## src/rtl/div_pkg.sv

```systemverilog
// ----------------------------------------------------------------------------
// div_pkg: shared constants and types for the restoring divider.
//   - default operand width and the matching iteration-counter width
//   - FSM state encoding (IDLE / WORK / DZ)
// Optional build macro used by the divider: DIVIDER_DIVZERO_EN.
// ----------------------------------------------------------------------------
package div_pkg;

  // Default operand/result width of the divider.
  localparam int DIV_WIDTH_DEFAULT = 8;

  // Width of the iteration counter for a given operand width.
  // A 1-bit floor keeps the counter legal for degenerate widths.
  function automatic int cnt_width(input int width);
    return (width > 1) ? $clog2(width) : 1;
  endfunction

  // Counter width at the default operand width.
  localparam int DIV_CNT_W_DEFAULT = cnt_width(DIV_WIDTH_DEFAULT);

  // FSM states. DZ is only reachable when divide-by-zero detection is built in.
  typedef enum logic [1:0] {
    ST_IDLE = 2'd0,
    ST_WORK = 2'd1,
    ST_DZ   = 2'd2
  } state_t;

endpackage : div_pkg

```

## src/rtl/div_step.sv

```systemverilog
// ----------------------------------------------------------------------------
// div_step: one combinational restoring-division step.
//   - shifts the dividend MSB into the partial remainder
//   - trial-subtracts the divisor
//   - keeps the difference when non-negative (quotient bit 1),
//     otherwise restores the shifted remainder (quotient bit 0)
//   - shifts the new quotient bit into the LSB of the dividend register,
//     so after WIDTH steps that register holds the quotient
// ----------------------------------------------------------------------------
module div_step #(
  parameter int WIDTH = div_pkg::DIV_WIDTH_DEFAULT
) (
  input  logic [WIDTH:0]   rem_in,        // partial remainder, WIDTH+1 bits
  input  logic [WIDTH-1:0] dividend_in,   // dividend bits still to consume (+ quotient bits)
  input  logic [WIDTH-1:0] divisor_in,
  output logic [WIDTH:0]   rem_out,
  output logic [WIDTH-1:0] dividend_out,
  output logic             q_bit
);

  // One extra bit on top of the remainder so the subtraction sign is visible.
  logic [WIDTH+1:0] w_shift;
  logic [WIDTH+1:0] w_diff;
  logic             w_neg;

  // Shift-in, trial subtract and select for a single quotient bit.
  // NOTE: every output of a combinational block is assigned on every path
  // (here via a default first) so no latch is inferred.
  always_comb begin
    rem_out      = '0;
    dividend_out = '0;
    q_bit        = 1'b0;

    w_shift = {rem_in, dividend_in[WIDTH-1]};
    w_diff  = w_shift - {2'b00, divisor_in};
    w_neg   = w_diff[WIDTH+1];

    q_bit        = ~w_neg;
    rem_out      = w_neg ? w_shift[WIDTH:0] : w_diff[WIDTH:0];
    dividend_out = {dividend_in[WIDTH-2:0], q_bit};
  end

endmodule : div_step

```

## src/rtl/divider.sv

```systemverilog
// ----------------------------------------------------------------------------
// divider: unsigned restoring divider, one quotient bit per clock, MSB first.
//   q_out = a_in / b_in, r_out = a_in % b_in, both registered and held until
//   the next completion. busy_o is high for exactly WIDTH cycles per division.
//
// Build option:
//   DIVIDER_DIVZERO_EN  defined   -> b_in = 0 at start takes a one-cycle DZ
//                                    path: q_out = all ones, r_out = a_in,
//                                    err_o = 1.
//                       undefined -> no DZ state, err_o tied low; b_in = 0
//                                    runs the normal algorithm, which yields
//                                    the same q_out/r_out.
//
// Reset is synchronous, active-high, and clears every register including the
// working datapath, so an aborted division leaves no trace.
// ----------------------------------------------------------------------------
module divider
  import div_pkg::*;
#(
  parameter int WIDTH = DIV_WIDTH_DEFAULT
) (
  input  logic             clk,
  input  logic             rst,
  input  logic             start,
  input  logic [WIDTH-1:0] a_in,
  input  logic [WIDTH-1:0] b_in,
  output logic [WIDTH-1:0] q_out,
  output logic [WIDTH-1:0] r_out,
  output logic             busy_o,
  output logic             err_o
);

  localparam int CNT_W = cnt_width(WIDTH);
  localparam logic [CNT_W-1:0] LAST_CNT = CNT_W'(WIDTH - 1);

  // --------------------------------------------------------------------------
  // State and datapath registers
  // --------------------------------------------------------------------------
  state_t           r_state;
  logic [WIDTH-1:0] r_dividend;   // dividend shifting out, quotient shifting in
  logic [WIDTH-1:0] r_divisor;
  logic [WIDTH:0]   r_rem;        // partial remainder, one guard bit
  logic [CNT_W-1:0] r_cnt;
  logic [WIDTH-1:0] r_q_out;
  logic [WIDTH-1:0] r_r_out;

  // --------------------------------------------------------------------------
  // Control decoded by the FSM
  // --------------------------------------------------------------------------
  state_t w_state_next;
  logic   w_load;      // capture operands and start a new operation
  logic   w_step;      // perform one restoring step this cycle
  logic   w_finish;    // last WORK step: publish quotient/remainder
`ifdef DIVIDER_DIVZERO_EN
  logic   w_dz_done;   // DZ cycle: publish divide-by-zero result
  logic   r_err;
`endif

  // --------------------------------------------------------------------------
  // Single restoring step
  // --------------------------------------------------------------------------
  logic [WIDTH:0]   w_rem_next;
  logic [WIDTH-1:0] w_dividend_next;
  logic             w_q_bit;

  div_step #(
    .WIDTH (WIDTH)
  ) u_step (
    .rem_in       (r_rem),
    .dividend_in  (r_dividend),
    .divisor_in   (r_divisor),
    .rem_out      (w_rem_next),
    .dividend_out (w_dividend_next),
    .q_bit        (w_q_bit)
  );

  // The quotient bit is already folded into w_dividend_next; keep it named
  // for waveform readability.
  logic w_q_bit_unused;
  assign w_q_bit_unused = w_q_bit;

  // Next-state and control decode; defaults first, then per-state overrides.
  always_comb begin
    w_state_next = r_state;
    w_load       = 1'b0;
    w_step       = 1'b0;
    w_finish     = 1'b0;
`ifdef DIVIDER_DIVZERO_EN
    w_dz_done    = 1'b0;
`endif

    case (r_state)
      ST_IDLE: begin
        if (start) begin
          w_load = 1'b1;
`ifdef DIVIDER_DIVZERO_EN
          w_state_next = (b_in == '0) ? ST_DZ : ST_WORK;
`else
          w_state_next = ST_WORK;
`endif
        end
      end

      ST_WORK: begin
        w_step = 1'b1;
        if (r_cnt == LAST_CNT) begin
          w_finish     = 1'b1;
          w_state_next = ST_IDLE;
        end
      end

`ifdef DIVIDER_DIVZERO_EN
      ST_DZ: begin
        w_dz_done    = 1'b1;
        w_state_next = ST_IDLE;
      end
`endif

      default: begin
        w_state_next = ST_IDLE;
      end
    endcase
  end

  // State register and datapath update; synchronous reset clears everything.
  // NOTE: sequential state uses non-blocking assignments so every register
  // samples the pre-edge values, independent of statement order.
  always_ff @(posedge clk) begin
    // NOTE: the working registers are reset too, not just the outputs, so an
    // operation aborted by reset cannot leak stale operands into the next one.
    if (rst) begin
      r_state    <= ST_IDLE;
      r_dividend <= '0;
      r_divisor  <= '0;
      r_rem      <= '0;
      r_cnt      <= '0;
      r_q_out    <= '0;
      r_r_out    <= '0;
    end else begin
      r_state <= w_state_next;

      if (w_load) begin
        r_dividend <= a_in;
        r_divisor  <= b_in;
        r_rem      <= '0;
        r_cnt      <= '0;
      end else if (w_step) begin
        r_dividend <= w_dividend_next;
        r_rem      <= w_rem_next;
        r_cnt      <= r_cnt + CNT_W'(1);
      end

      if (w_finish) begin
        r_q_out <= w_dividend_next;
        r_r_out <= w_rem_next[WIDTH-1:0];
      end
`ifdef DIVIDER_DIVZERO_EN
      else if (w_dz_done) begin
        r_q_out <= '1;
        r_r_out <= r_dividend;
      end
`endif
    end
  end

`ifdef DIVIDER_DIVZERO_EN
  // Divide-by-zero flag: set by the DZ cycle, cleared by the next accepted start.
  always_ff @(posedge clk) begin
    if (rst) begin
      r_err <= 1'b0;
    end else if (w_load) begin
      r_err <= 1'b0;
    end else if (w_dz_done) begin
      r_err <= 1'b1;
    end
  end

  assign err_o = r_err;
`else
  assign err_o = 1'b0;
`endif

  // Any non-IDLE state is an operation in progress; derived from a register.
  assign busy_o = (r_state != ST_IDLE);
  assign q_out  = r_q_out;
  assign r_out  = r_r_out;

endmodule : divider

```

## config.mk

```make
export PLATFORM = asap7
export DESIGN_NAME = divider
export DESIGN_NICKNAME = d
export VERILOG_FILES = /design/src/rtl/div_pkg.sv /design/src/rtl/div_step.sv /design/src/rtl/divider.sv
export SDC_FILE = /design/constraint.sdc
export NUM_CORES = 1
export LEC_CHECK = 0
export BUFFER_PORTS_ARGS = -buffer_cell BUFx4_ASAP7_75t_R
export CORE_AREA = 0.8 0.8 9 9.2
export CORNER = BC
export CTS_BUF_LIST = BUFx16f_ASAP7_75t_R
export CTS_CLUSTER_DIAMETER = 20
export DETAILED_ROUTE_END_ITERATION = 10
export DIE_AREA = 0 0 9.8 10
export PLACE_DENSITY = 0.82
export SLEW_MARGIN = 20
export SYNTH_ARGS = -nofsm -noshare
export SYNTH_HDL_FRONTEND = slang
export SYNTH_SLANG_ARGS = --single-unit
```

## constraint.sdc

```tcl
# times in ps, capacitances in fF
create_clock -name clk -period 795 [get_ports clk]
set_input_delay 238.5 -clock clk [delete_from_list [all_inputs] [get_ports clk]]
set_output_delay 238.5 -clock clk [all_outputs]
set_load 1 [all_outputs]
```

## Word-level counts from Yosys, hierarchy flattened

Index checks and enable logic that the tools add are counted.

| word-level totals | value |
|---|---|
| logic and storage cells | 30 |
| flip-flop bits (word level) | 46 |
| output and inout port bits | 18 |
| input port bits | 19 |

| cells by class | value |
|---|---|
| reductions and logical operators | 5 |
| multiplexer cells | 11 |
| add/sub/neg operators | 2 |
| equality and inequality tests | 4 |
| bitwise operators | 1 |

Operators by type and width:

| operator | number |
|---|---|
| $mux 8 | 2 |
| $sub 10x8->10 | 1 |
| $mux 9 | 1 |
| $mux 1 | 5 |
| $mux 2 | 2 |
| $ne 2x2->1 const B | 2 |
| $pmux 2 s2 | 1 |
| $reduce_bool 2->1 | 2 |
| $add 3x1->3 const B | 1 |
| $eq 3x3->1 const B | 1 |
| $eq 2x1->1 const B | 1 |
| $logic_not 2->1 | 1 |
| $reduce_and 2->1 | 1 |
| $reduce_or 2->1 | 1 |
| $not 1->1 | 1 |

## Longest topological paths before layout

Gate-level depths: netlist (run 1).

| logic depth | value |
|---|---|
| depth in word-level cells | 4 |
| depth in mapped cells | 11 |
| mapped depth without buffers | 9 |

## Hierarchy

Synthesis (run 1) repeated with hierarchy kept, for this count alone.

| unflattened totals | value |
|---|---|
| cell total of the unflattened synthesis | 303 |
| area, all modules | 37.296 um2 |

Modules (own cells, without submodules):

| module | sequential area each (um2) | area an instance (um2) | cells an instance | instances |
|---|---|---|---|---|
| divider | 13.122 | 27.658 | 213 | 1 |
| div_step | 0.000 | 9.637 | 90 | 1 |

## Least setup slack after synthesis (run 1)

No wires, ideal clock.

| timing path | value |
|---|---|
| kind | input to register |
| from | input port start |
| to | register r_rem[2] |
| stages | 6 |
| setup time | 15.0 ps |
| data required time | 780.0 ps |
| buffers on the path | 2 |
| path slack | 410.7 ps |
| arrival time | 369.2 ps |
| cells stage by stage | BUFx2 -> NAND2x1 -> AND2x2 -> BUFx2 -> AND3x1 -> OR3x1 |

| between the ends | value |
|---|---|
| longest elaborated chain between the ends | 3 |

RTL lines:

| element | RTL line | RTL |
|---|---|---|
| from (decl) | divider.sv:24 | `input logic start,` |
| $mux 1 | divider.sv:94 | `if (start) begin` |
| $mux 1 | divider.sv:92 | `case (r_state)` |
| $reduce_or 2->1 (no line) | - |  |
| to (signal assigned) | divider.sv:149 | `r_rem <= w_rem_next;` |
| to (decl) | divider.sv:42 | `logic [WIDTH:0] r_rem;` |

Every way passes these cells.
A chain may end at the register's enable or synchronous reset.

## Worst setup path after layout (run 1)

| timing path | value |
|---|---|
| from | register r_state[0] |
| to | output port busy_o |

| between the ends | value |
|---|---|
| longest elaborated chain between the ends | 1 |

RTL lines:

| element | RTL line | RTL |
|---|---|---|
| from (decl) | divider.sv:39 | `state_t r_state;` |
| from (signal assigned) | divider.sv:140 | `r_state <= w_state_next;` |
| $reduce_bool 2->1 | divider.sv:184 | `assign busy_o = (r_state != ST_IDLE);` |
| to (decl) | divider.sv:29 | `output logic busy_o,` |

Every way passes these cells.

==> results of run 1 <==
-- routing by layer --
layer / vias up / share of wire
M7: - / 0
M6: 0 / 0
M5: 0 / 0.027
M4: 27 / 0.074
M3: 142 / 0.54
M2: 1483 / 0.36
M1: 1113 / -
-- synth_stat cells --
library cell  count  area [um2]
AO221x2           2       0.321
OAI21x1           3       0.350
BUFx12f           1       0.262
AO211x2           1       0.233
AO22x1            3       0.394
OAI22x1           3       0.437
OA21x2            2       0.204
AND5x1            1       0.117
XOR2x2            3       0.481
NAND3x1           2       0.321
AO21x1            7       0.612
NAND2x1          38        3.32
BUFx3             1      0.0875
INVx1            36        1.57
OR3x1            20        1.75
TIELOx1           1      0.0437
OR2x2             1      0.0875
BUFx2            16        1.17
AND2x2           13        1.14
DFFHQNx1         45        13.1
OA211x2          26        3.03
NOR2x1            5       0.437
XNOR2x2           8        1.28
MAJx2             6       0.787
AO221x1           3       0.437
NOR3x1            1       0.160
INVx4             1      0.0875
AND3x1           18        1.57
AOI211x1          8        1.40
OR5x1             3       0.350
BUFx6f            3       0.437
INVx2             3       0.175
AND4x1           10        1.02
OR4x1             3       0.306
FAx1              1       0.204
AND4x2            1       0.117
AO32x1            6       0.700
AOI21x1           2       0.233
-- how the worst min path moves through the flow --
stage,slack (ps),to,from,cells past startpoint
4_1_cts,46,r_dividend[6],r_dividend[5],1
6_report,44,r_dividend[1],r_dividend[0],1
5_1_grt,48,r_dividend[6],r_dividend[5],1
3_3_place_gp,45,r_cnt[1],r_cnt[1],2
3_5_place_dp,46,r_cnt[1],r_cnt[1],2
2_1_floorplan,44,r_dividend[1],r_dividend[0],1
-- metrics by stage --
step,power [mW],area (um2),cells,utilization
final,0.268,44.0,391,0.644
after CTS,0.268,44.0,391,0.644
after floorplan,0.175,38.8,307,-
after detailed placement,0.175,42.2,383,0.618
after global routing,0.274,44.0,391,0.644
after global placement,0.175,42.2,383,0.618
-- logic make-up after synthesis --
kind of cell	Yosys count
and+or+nand+nor	116
buffers and inverters	61
AOI/OAI and AO/OA	66
other	1
DFF	45
adders and majority gates	7
xor gates and xnor gates	11
-- flip-flops by register name, indices dropped and copies added, names as in the netlist --
name	count
q_out	8
r_cnt	3
r_dividend	8
r_divisor	8
r_out	8
r_rem	9
r_state	1
-- layout make-up --
type,count,area share
Sequential cell,45,0.298
Clock buffer,5,0.0365
Tap cell,62,0.0411
Tie cell,1,0.000995
Multi-Input combinational cell,200,0.496
Clock inverter,3,0.00398
Timing Repair Buffer,35,0.0812
Inverter,40,0.0418
-- worst max-delay path, cell delays in order (launching register included) --
cell and delay (ps):
DFFHQNx1 106, INVx1 76, BUFx4 41
-- report_power, final --
part / internal, mW / switching [mW]
registers: 0.0928 / 0.00854
logic: 0.0354 / 0.0374
clock network: 0.0586 / 0.0354
==> results_dict.tcl, run 1 <==
set metrics [dict create \
    outcome "finished, final reports clean" \
    gr-usage-m3 0.193 \
    rsz0062_at_grt "false" \
    numCtsBuffers 5 \
    leakagePower_nw 29.2 \
    critPathKind "flop to output port" \
    final_common_cell "DFFHQNx1" \
    slew_headroom 0.464 \
    ys_seq_area_frac 0.338 \
    critPathLaunch "r_state[0]" \
    grt_max_degree 33 \
    fin_setup_tns_ps 0 \
    grt_overflow 0 \
    postSynthNetCount 327 \
    viasPerCell 7.07 \
    cts_num_sinks 45 \
    finalCritPeriodShare 0.626 \
    cp.arrival_ps 259 \
    yosysUniqueCellTypes 38 \
    multi_input_area_um2 21.8 \
    ant_nets 0 \
    wl_m3_um 376 \
    synthXorXnorAreaFrac 0.0455 \
    wl_per_cell_um 1.79 \
    critPathCaptureType "output port" \
    cp-endpoint "busy_o" \
    worstMarginPinSlew_ps 172 \
    synth_warnings 1 \
    regArea_um2 13.1 \
    initial_core_util 0.568 \
    die_x_um 9.80 \
    grt-busiest-layer "M3" \
    insertion_delay_ps 33 \
    cts_hold_buf 0 \
    ios 37 \
    reg2reg_slack_ps 493 \
    r2r-start "r_divisor[0]" \
    powerDensity_nw_per_um2 6100 \
    nNetsFinal 348 \
    grt_pass1_wl_um 1150 \
    core.rowCount 31 \
    required_ps 557 \
    cts_resized 0 \
    drc 0 \
    diodes 0 \
    max_cap_violations 0 \
    totalWireLength_um 700 \
    syn_inst 307 \
    cts_tree "done" \
    synth_comb_area_leader "simple AND/OR/NAND/NOR gates" \
    ff2ff_path_depth 9 \
    setup_viol 0 \
    setup.worst_path.start_class "flop" \
    r2r_end "r_rem[0]" \
    root_buffer "BUFx16f" \
    skew_ps 2.81 \
    drt-m2-wl_um 251 \
    cts_max_path_buffers 2 \
    fin_crit_ps 498 \
    finalMaxSlewViolations 0 \
    n_fill_cell 359 \
    use_m2 0.189 \
    fin_ws_ps 297 \
    vias 2765 \
    hpwl_um 511 \
    wl_m4_um 52 \
    cts.clk_slew.worst_paths_ps 11 \
    synthSimpleGateAreaFrac 0.276 \
    cts_setup_buffers 0 \
    synth_compound_area_frac 0.215 \
    area_growth_pct 13.4 \
    hold_class "flop to flop" \
    htree_levels 2 \
    place_congestion 0.563 \
    synth_area_um2 38.8 \
    synth_seq_cells 45 \
    grt_pass1_vias 2622 \
    hold_violations 0 \
    avgSynthCellArea_um2 0.126 \
    dieHeight_um 10 \
    mostFrequentLayoutCells "DFFHQNx1, NAND2x1, INVx1, BUFx4, OA211x2" \
    pre_cts_ws_ps 333 \
    drive_gt1_frac 0.331 \
    peakVddDrop_v 0.00175 \
    synth_fa_ha_area_frac 0.0256 \
    whs_ps 43.6 \
    grtUsageTotal 0.0894 \
    grtUsagem4 0.0234 \
    path_max_fanout 32 \
    timing.fmax_ghz 2.01 \
    firstDrtPassIters 3 \
    port_buffers 35 \
    drt_iter0_drc 74 \
    dieArea_um2 98.0 \
    coreArea_um2 68.2 \
]
(Power assumes the default switching activity.)
==> inputs of run 2 (changes only) <==
--- a/config.mk
+++ b/config.mk
@@ -6,13 +6,13 @@
 export NUM_CORES = 1
 export LEC_CHECK = 0
 export BUFFER_PORTS_ARGS = -buffer_cell BUFx4_ASAP7_75t_R
-export CORE_AREA = 0.8 0.8 9 9.2
+export CORE_AREA = 0.8 0.8 9.5 9.7
 export CORNER = BC
 export CTS_BUF_LIST = BUFx16f_ASAP7_75t_R
 export CTS_CLUSTER_DIAMETER = 20
 export DETAILED_ROUTE_END_ITERATION = 10
-export DIE_AREA = 0 0 9.8 10
-export PLACE_DENSITY = 0.82
+export DIE_AREA = 0 0 10.3 10.5
+export PLACE_DENSITY = 0.77
 export SLEW_MARGIN = 20
 export SYNTH_ARGS = -nofsm -noshare
 export SYNTH_HDL_FRONTEND = slang
==> constraint.sdc (replaced) <==
# times in ps, capacitances in fF
create_clock -name clk -period 450 [get_ports clk]
set_input_delay 135 -clock clk [delete_from_list [all_inputs] [get_ports clk]]
set_output_delay 135 -clock clk [all_outputs]
set_load 1 [all_outputs]
==> results_dict.tcl, run 2 (synthesized netlist as in run 1, its figures left out) <==
set metrics [dict create \
    grt_pass1_vias 2583 \
    root_buffer "BUFx16f" \
    slew_headroom 0.581 \
    ant_nets 0 \
    critPathKind "flop to output port" \
    insertion_delay_ps 32 \
    n_fill_cell 396 \
    cts_setup_buffers 0 \
    finalMaxSlewViolations 0 \
    cts_num_sinks 45 \
    skew_ps 2.48 \
    peakVddDrop_v 0.00355 \
    area_growth_pct 13.6 \
    dieArea_um2 108 \
    largest_reg_flops 9 \
    r2r-start "r_divisor[0]" \
    coreArea_um2 74.6 \
    htree_levels 2 \
    ios 37 \
    port_buffers 35 \
    min_from "r_dividend[4]" \
    fin_area_um2 44.0 \
    viasPerCell 7.12 \
    multi_input_area_um2 21.8 \
    cts_max_path_buffers 2 \
    firstDrtPassIters 4 \
    regArea_um2 13.1 \
    vias 2797 \
    required_ps 315 \
    final_common_cell "DFFHQNx1" \
    hpwl_um 488 \
    place_area_um2 42.3 \
    grt_overflow 0 \
    cts_hold_buf 0 \
    place_congestion 0.544 \
    numCtsBuffers 5 \
    cts_tree "done" \
    grtUsageTotal 0.0789 \
    fin_setup_tns_ps 0 \
    cts_resized 0 \
    grt_max_degree 33 \
    drive_gt1_frac 0.331 \
    power_mw 0.467 \
    drt_iter0_drc 75 \
    hold_violations 0 \
    setup.worst_path.start_class "flop" \
    diodes 0 \
    wl_per_cell_um 1.75 \
    leakagePower_nw 29.3 \
    die_x_um 10.3 \
    core.rowCount 32 \
    fin_crit_ps 330 \
    mostFrequentLayoutCells "DFFHQNx1, NAND2x1, INVx1, BUFx4, OA211x2" \
    finalCritPeriodShare 0.734 \
    max_cap_violations 0 \
    totalWireLength_um 689 \
    fin_util 0.590 \
    hold_class "flop to flop" \
    nNetsFinal 349 \
    critPathLaunch "r_state[0]" \
    timing.fmax_ghz 3.03 \
    path_max_fanout 32 \
    ff2ff_path_depth 9 \
    dieHeight_um 10.5 \
    grt_pass1_wl_um 1150 \
    largest-register "r_rem" \
    worstMarginPinSlew_ps 134 \
    cp.arrival_ps 195 \
    critPathCaptureType "output port" \
    initial_core_util 0.519 \
    outcome "finished, final reports clean" \
    powerDensity_nw_per_um2 10600 \
    hold_depth 1 \
    rsz0062_at_grt "false" \
    drc 0 \
    whs_ps 45.1 \
    setup_viol 0 \
    cts.clk_slew.worst_paths_ps 10 \
]
==> run 2: cell types whose count changed in the layout (fill, tap and decap cells not counted) <==
cell | previous run | this run
INVx3 | 1 | 0
BUFx3 | 0 | 1
==> run 2: power by group <==
group | total (mW) | internal, mW | leakage (nW) | switching [mW]
sequential | 0.177 | 0.164 | 7.34 | 0.0131
combinational | 0.130 | 0.0623 | 20.2 | 0.0679
clock | 0.160 | 0.102 | 1.68 | 0.0577
==> run 2: worst paths after layout <==
check | endpoint | slack, ps
setup / recovery | busy_o | 120
hold / removal | r_dividend[5] | 45
hold reg to reg | r_dividend[5] | 45
setup reg to reg | r_rem[0] | 146
==> run 2: metrics by stage <==
stage / setup WS [ps] / cells
global route: 113 / 393
detailed placement: 128 / 386
global placement: 130 / 386
finish: 120 / 393
CTS: 121 / 393
floorplan: 169 / 307
==> run 2: worst max-delay path, cell delays in order (launching register included) <==
cell and delay [ps]:
DFFHQNx1 36, BUFx3 32, INVx1 53, BUFx4 38
==> run 2: cell type report <==
class,instances,share of cell area
tie cells,1,0.000993
flip-flops and latches,45,0.298
well taps,64,0.0424
repair buffers,36,0.0831
multi-input cells,200,0.495
clock buffers,5,0.0364
inverters,40,0.0417
clock inverters,2,0.00232
==> run 2: routing by layer <==
| layer | wire (um) | up-vias | global-route usage |
|---|---|---|---|
| M7 | 0 | - | 0 |
| M4 | 50 | 26 | 0.0165 |
| M2 | 304 | 1488 | 0.201 |
| M6 | 0 | 0 | 0 |
| M1 | - | 1114 | - |
| M5 | 20 | 0 | 0.0233 |
| M3 | 312 | 169 | 0.144 |
==> inputs of run 3 (changes only) <==
==> constraint.sdc (replaced) <==
# times in ps, capacitances in fF
create_clock -name clk -period 275 [get_ports clk]
set_input_delay 82.5 -clock clk [delete_from_list [all_inputs] [get_ports clk]]
set_output_delay 82.5 -clock clk [all_outputs]
set_load 1 [all_outputs]
==> results_dict.tcl, run 3 (synthesized netlist as in run 1, its figures left out) <==
set metrics [dict create \
    area_growth_pct 16.3 \
    viasPerCell 7.01 \
    required_ps 302 \
    cp.arrival_ps 293 \
    root_buffer "BUFx16f" \
    ant_nets 0 \
    grt_pass1_wl_um 1180 \
    path_max_fanout 13 \
    n_fill_cell 395 \
    drt-m2-wl_um 294 \
    setup.worst_path.start_class "flop" \
    leakagePower_nw 30.4 \
    hold_class "flop to flop" \
    p_int_mw 0.551 \
    nNetsFinal 359 \
    wl_m4_um 60 \
    peakVddDrop_v 0.00526 \
    drc 0 \
    initial_core_util 0.519 \
    setup_viol 0 \
    fin_setup_tns_ps 0 \
    p_seq_frac 0.362 \
    htree_levels 2 \
    totalWireLength_um 708 \
    p_clk_frac 0.351 \
    whs_ps 45.5 \
    finalCritPeriodShare 0.967 \
    ios 37 \
    place_congestion 0.546 \
    grtUsageTotal 0.0822 \
    largest_reg_flops 9 \
    drive_gt1_frac 0.356 \
    drt_iter0_drc 49 \
    outcome "finished, final reports clean" \
    rsz0062_at_grt "false" \
    combPwrFrac 0.287 \
    max_cap_violations 0 \
    timing.fmax_ghz 3.76 \
    cts.clk_slew.worst_paths_ps 11 \
    dieArea_um2 108 \
    critPathKind "flop to flop" \
    cts_num_sinks 45 \
    cts_setup_buffers 0 \
    coreArea_um2 74.6 \
    worstMarginPinSlew_ps 69.1 \
    cts_tree "done" \
    core.rowCount 32 \
    p_sw_mw 0.240 \
    ff2ff_path_depth 9 \
    grt_pass1_vias 2679 \
    largest-register "r_rem" \
    cts_hold_buf 0 \
    hold_depth 1 \
    fin_util 0.604 \
    die_x_um 10.3 \
    hpwl_um 516 \
    cts_max_path_buffers 2 \
    insertion_delay_ps 33 \
    dieHeight_um 10.5 \
    hold_violations 0 \
    grt_max_degree 31 \
    skew_ps 2.95 \
    slew_headroom 0.784 \
    mostFrequentLayoutCells "DFFHQNx1, NAND2x1, INVx1, BUFx4, OA211x2" \
    vias 2832 \
    wl_m3_um 331 \
    port_buffers 35 \
    finalMaxSlewViolations 0 \
    regArea_um2 13.1 \
    multi_input_area_um2 21.8 \
    swShare 0.304 \
    firstDrtPassIters 4 \
    fin_crit_ps 266 \
    final_common_cell "DFFHQNx1" \
    numCtsBuffers 5 \
    powerDensity_nw_per_um2 17500 \
    diodes 0 \
    grt_overflow 0 \
    critPathCaptureType "flop" \
    cts_resized 0 \
    wl_per_cell_um 1.75 \
]
==> run 3: changes by cell type in the layout (fill, tap and decap cells not counted) <==
cell / before / now
INVx2: 4 / 5
INVx1: 37 / 36
INVx5: 0 / 1
BUFx6f: 0 / 1
BUFx3: 1 / 10
==> run 3: path summary, 6_finish.rpt <==
check | startpoint | to | slack [ps]
setup / recovery | r_divisor[0] | r_rem[6] | 9
setup reg to reg | r_divisor[0] | r_rem[6] | 9
hold / removal | r_dividend[5] | r_dividend[6] | 46
hold reg to reg | r_dividend[5] | r_dividend[6] | 46
==> run 3: final cells by class <==
class	count	share of cell area
Clock buffer	5	0.0356
Clock inverter	3	0.00485
Inverter	40	0.0407
Tie cell	1	0.000970
Sequential cell	45	0.291
Tap cell	64	0.0414
Timing Repair Buffer	46	0.102
Multi-Input combinational cell	200	0.484
==> run 3: through the flow <==
step	instance area, um2	cells	setup slack (ps)	power (mW)
detailed placement	43.3	396	11.1	0.518
global placement	43.3	396	14.2	0.516
floorplan	38.8	307	13.0	0.507
CTS	45.1	404	12.4	0.790
global route	45.1	404	2.56	0.809
finish	45.1	404	9.17	0.791
==> run 3: worst max-delay path, cell delays in order, from the launching register on <==
cell and delay, ps:
DFFHQNx1 39, INVx1 12, AND2x2 19, FAx1 23
MAJx2 24, AO221x2 26, AND4x2 30, NOR3x1 32
AO32x1 36, AO21x1 16
==> run 3: power groups by stage <==
| stage | registers (mW) | logic, mW | clock network [mW] |
|---|---|---|---|
| final | 0.286 | 0.227 | 0.278 |
| after global routing | 0.287 | 0.236 | 0.286 |
| after CTS | 0.286 | 0.226 | 0.278 |
| after detailed placement | 0.292 | 0.226 | 0 |
| after global placement | 0.292 | 0.224 | 0 |
| after floorplan | 0.291 | 0.216 | 0 |
==> run 3: metal layers <==
| metal | vias up | global-route usage | share of wire |
|---|---|---|---|
| M1 | 1135 | - | - |
| M2 | 1507 | 0.198 | 0.42 |
| M7 | - | 0 | 0 |
| M3 | 165 | 0.155 | 0.47 |
| M4 | 25 | 0.0221 | 0.085 |
| M5 | 0 | 0.0260 | 0.030 |
| M6 | 0 | 0 | 0 |
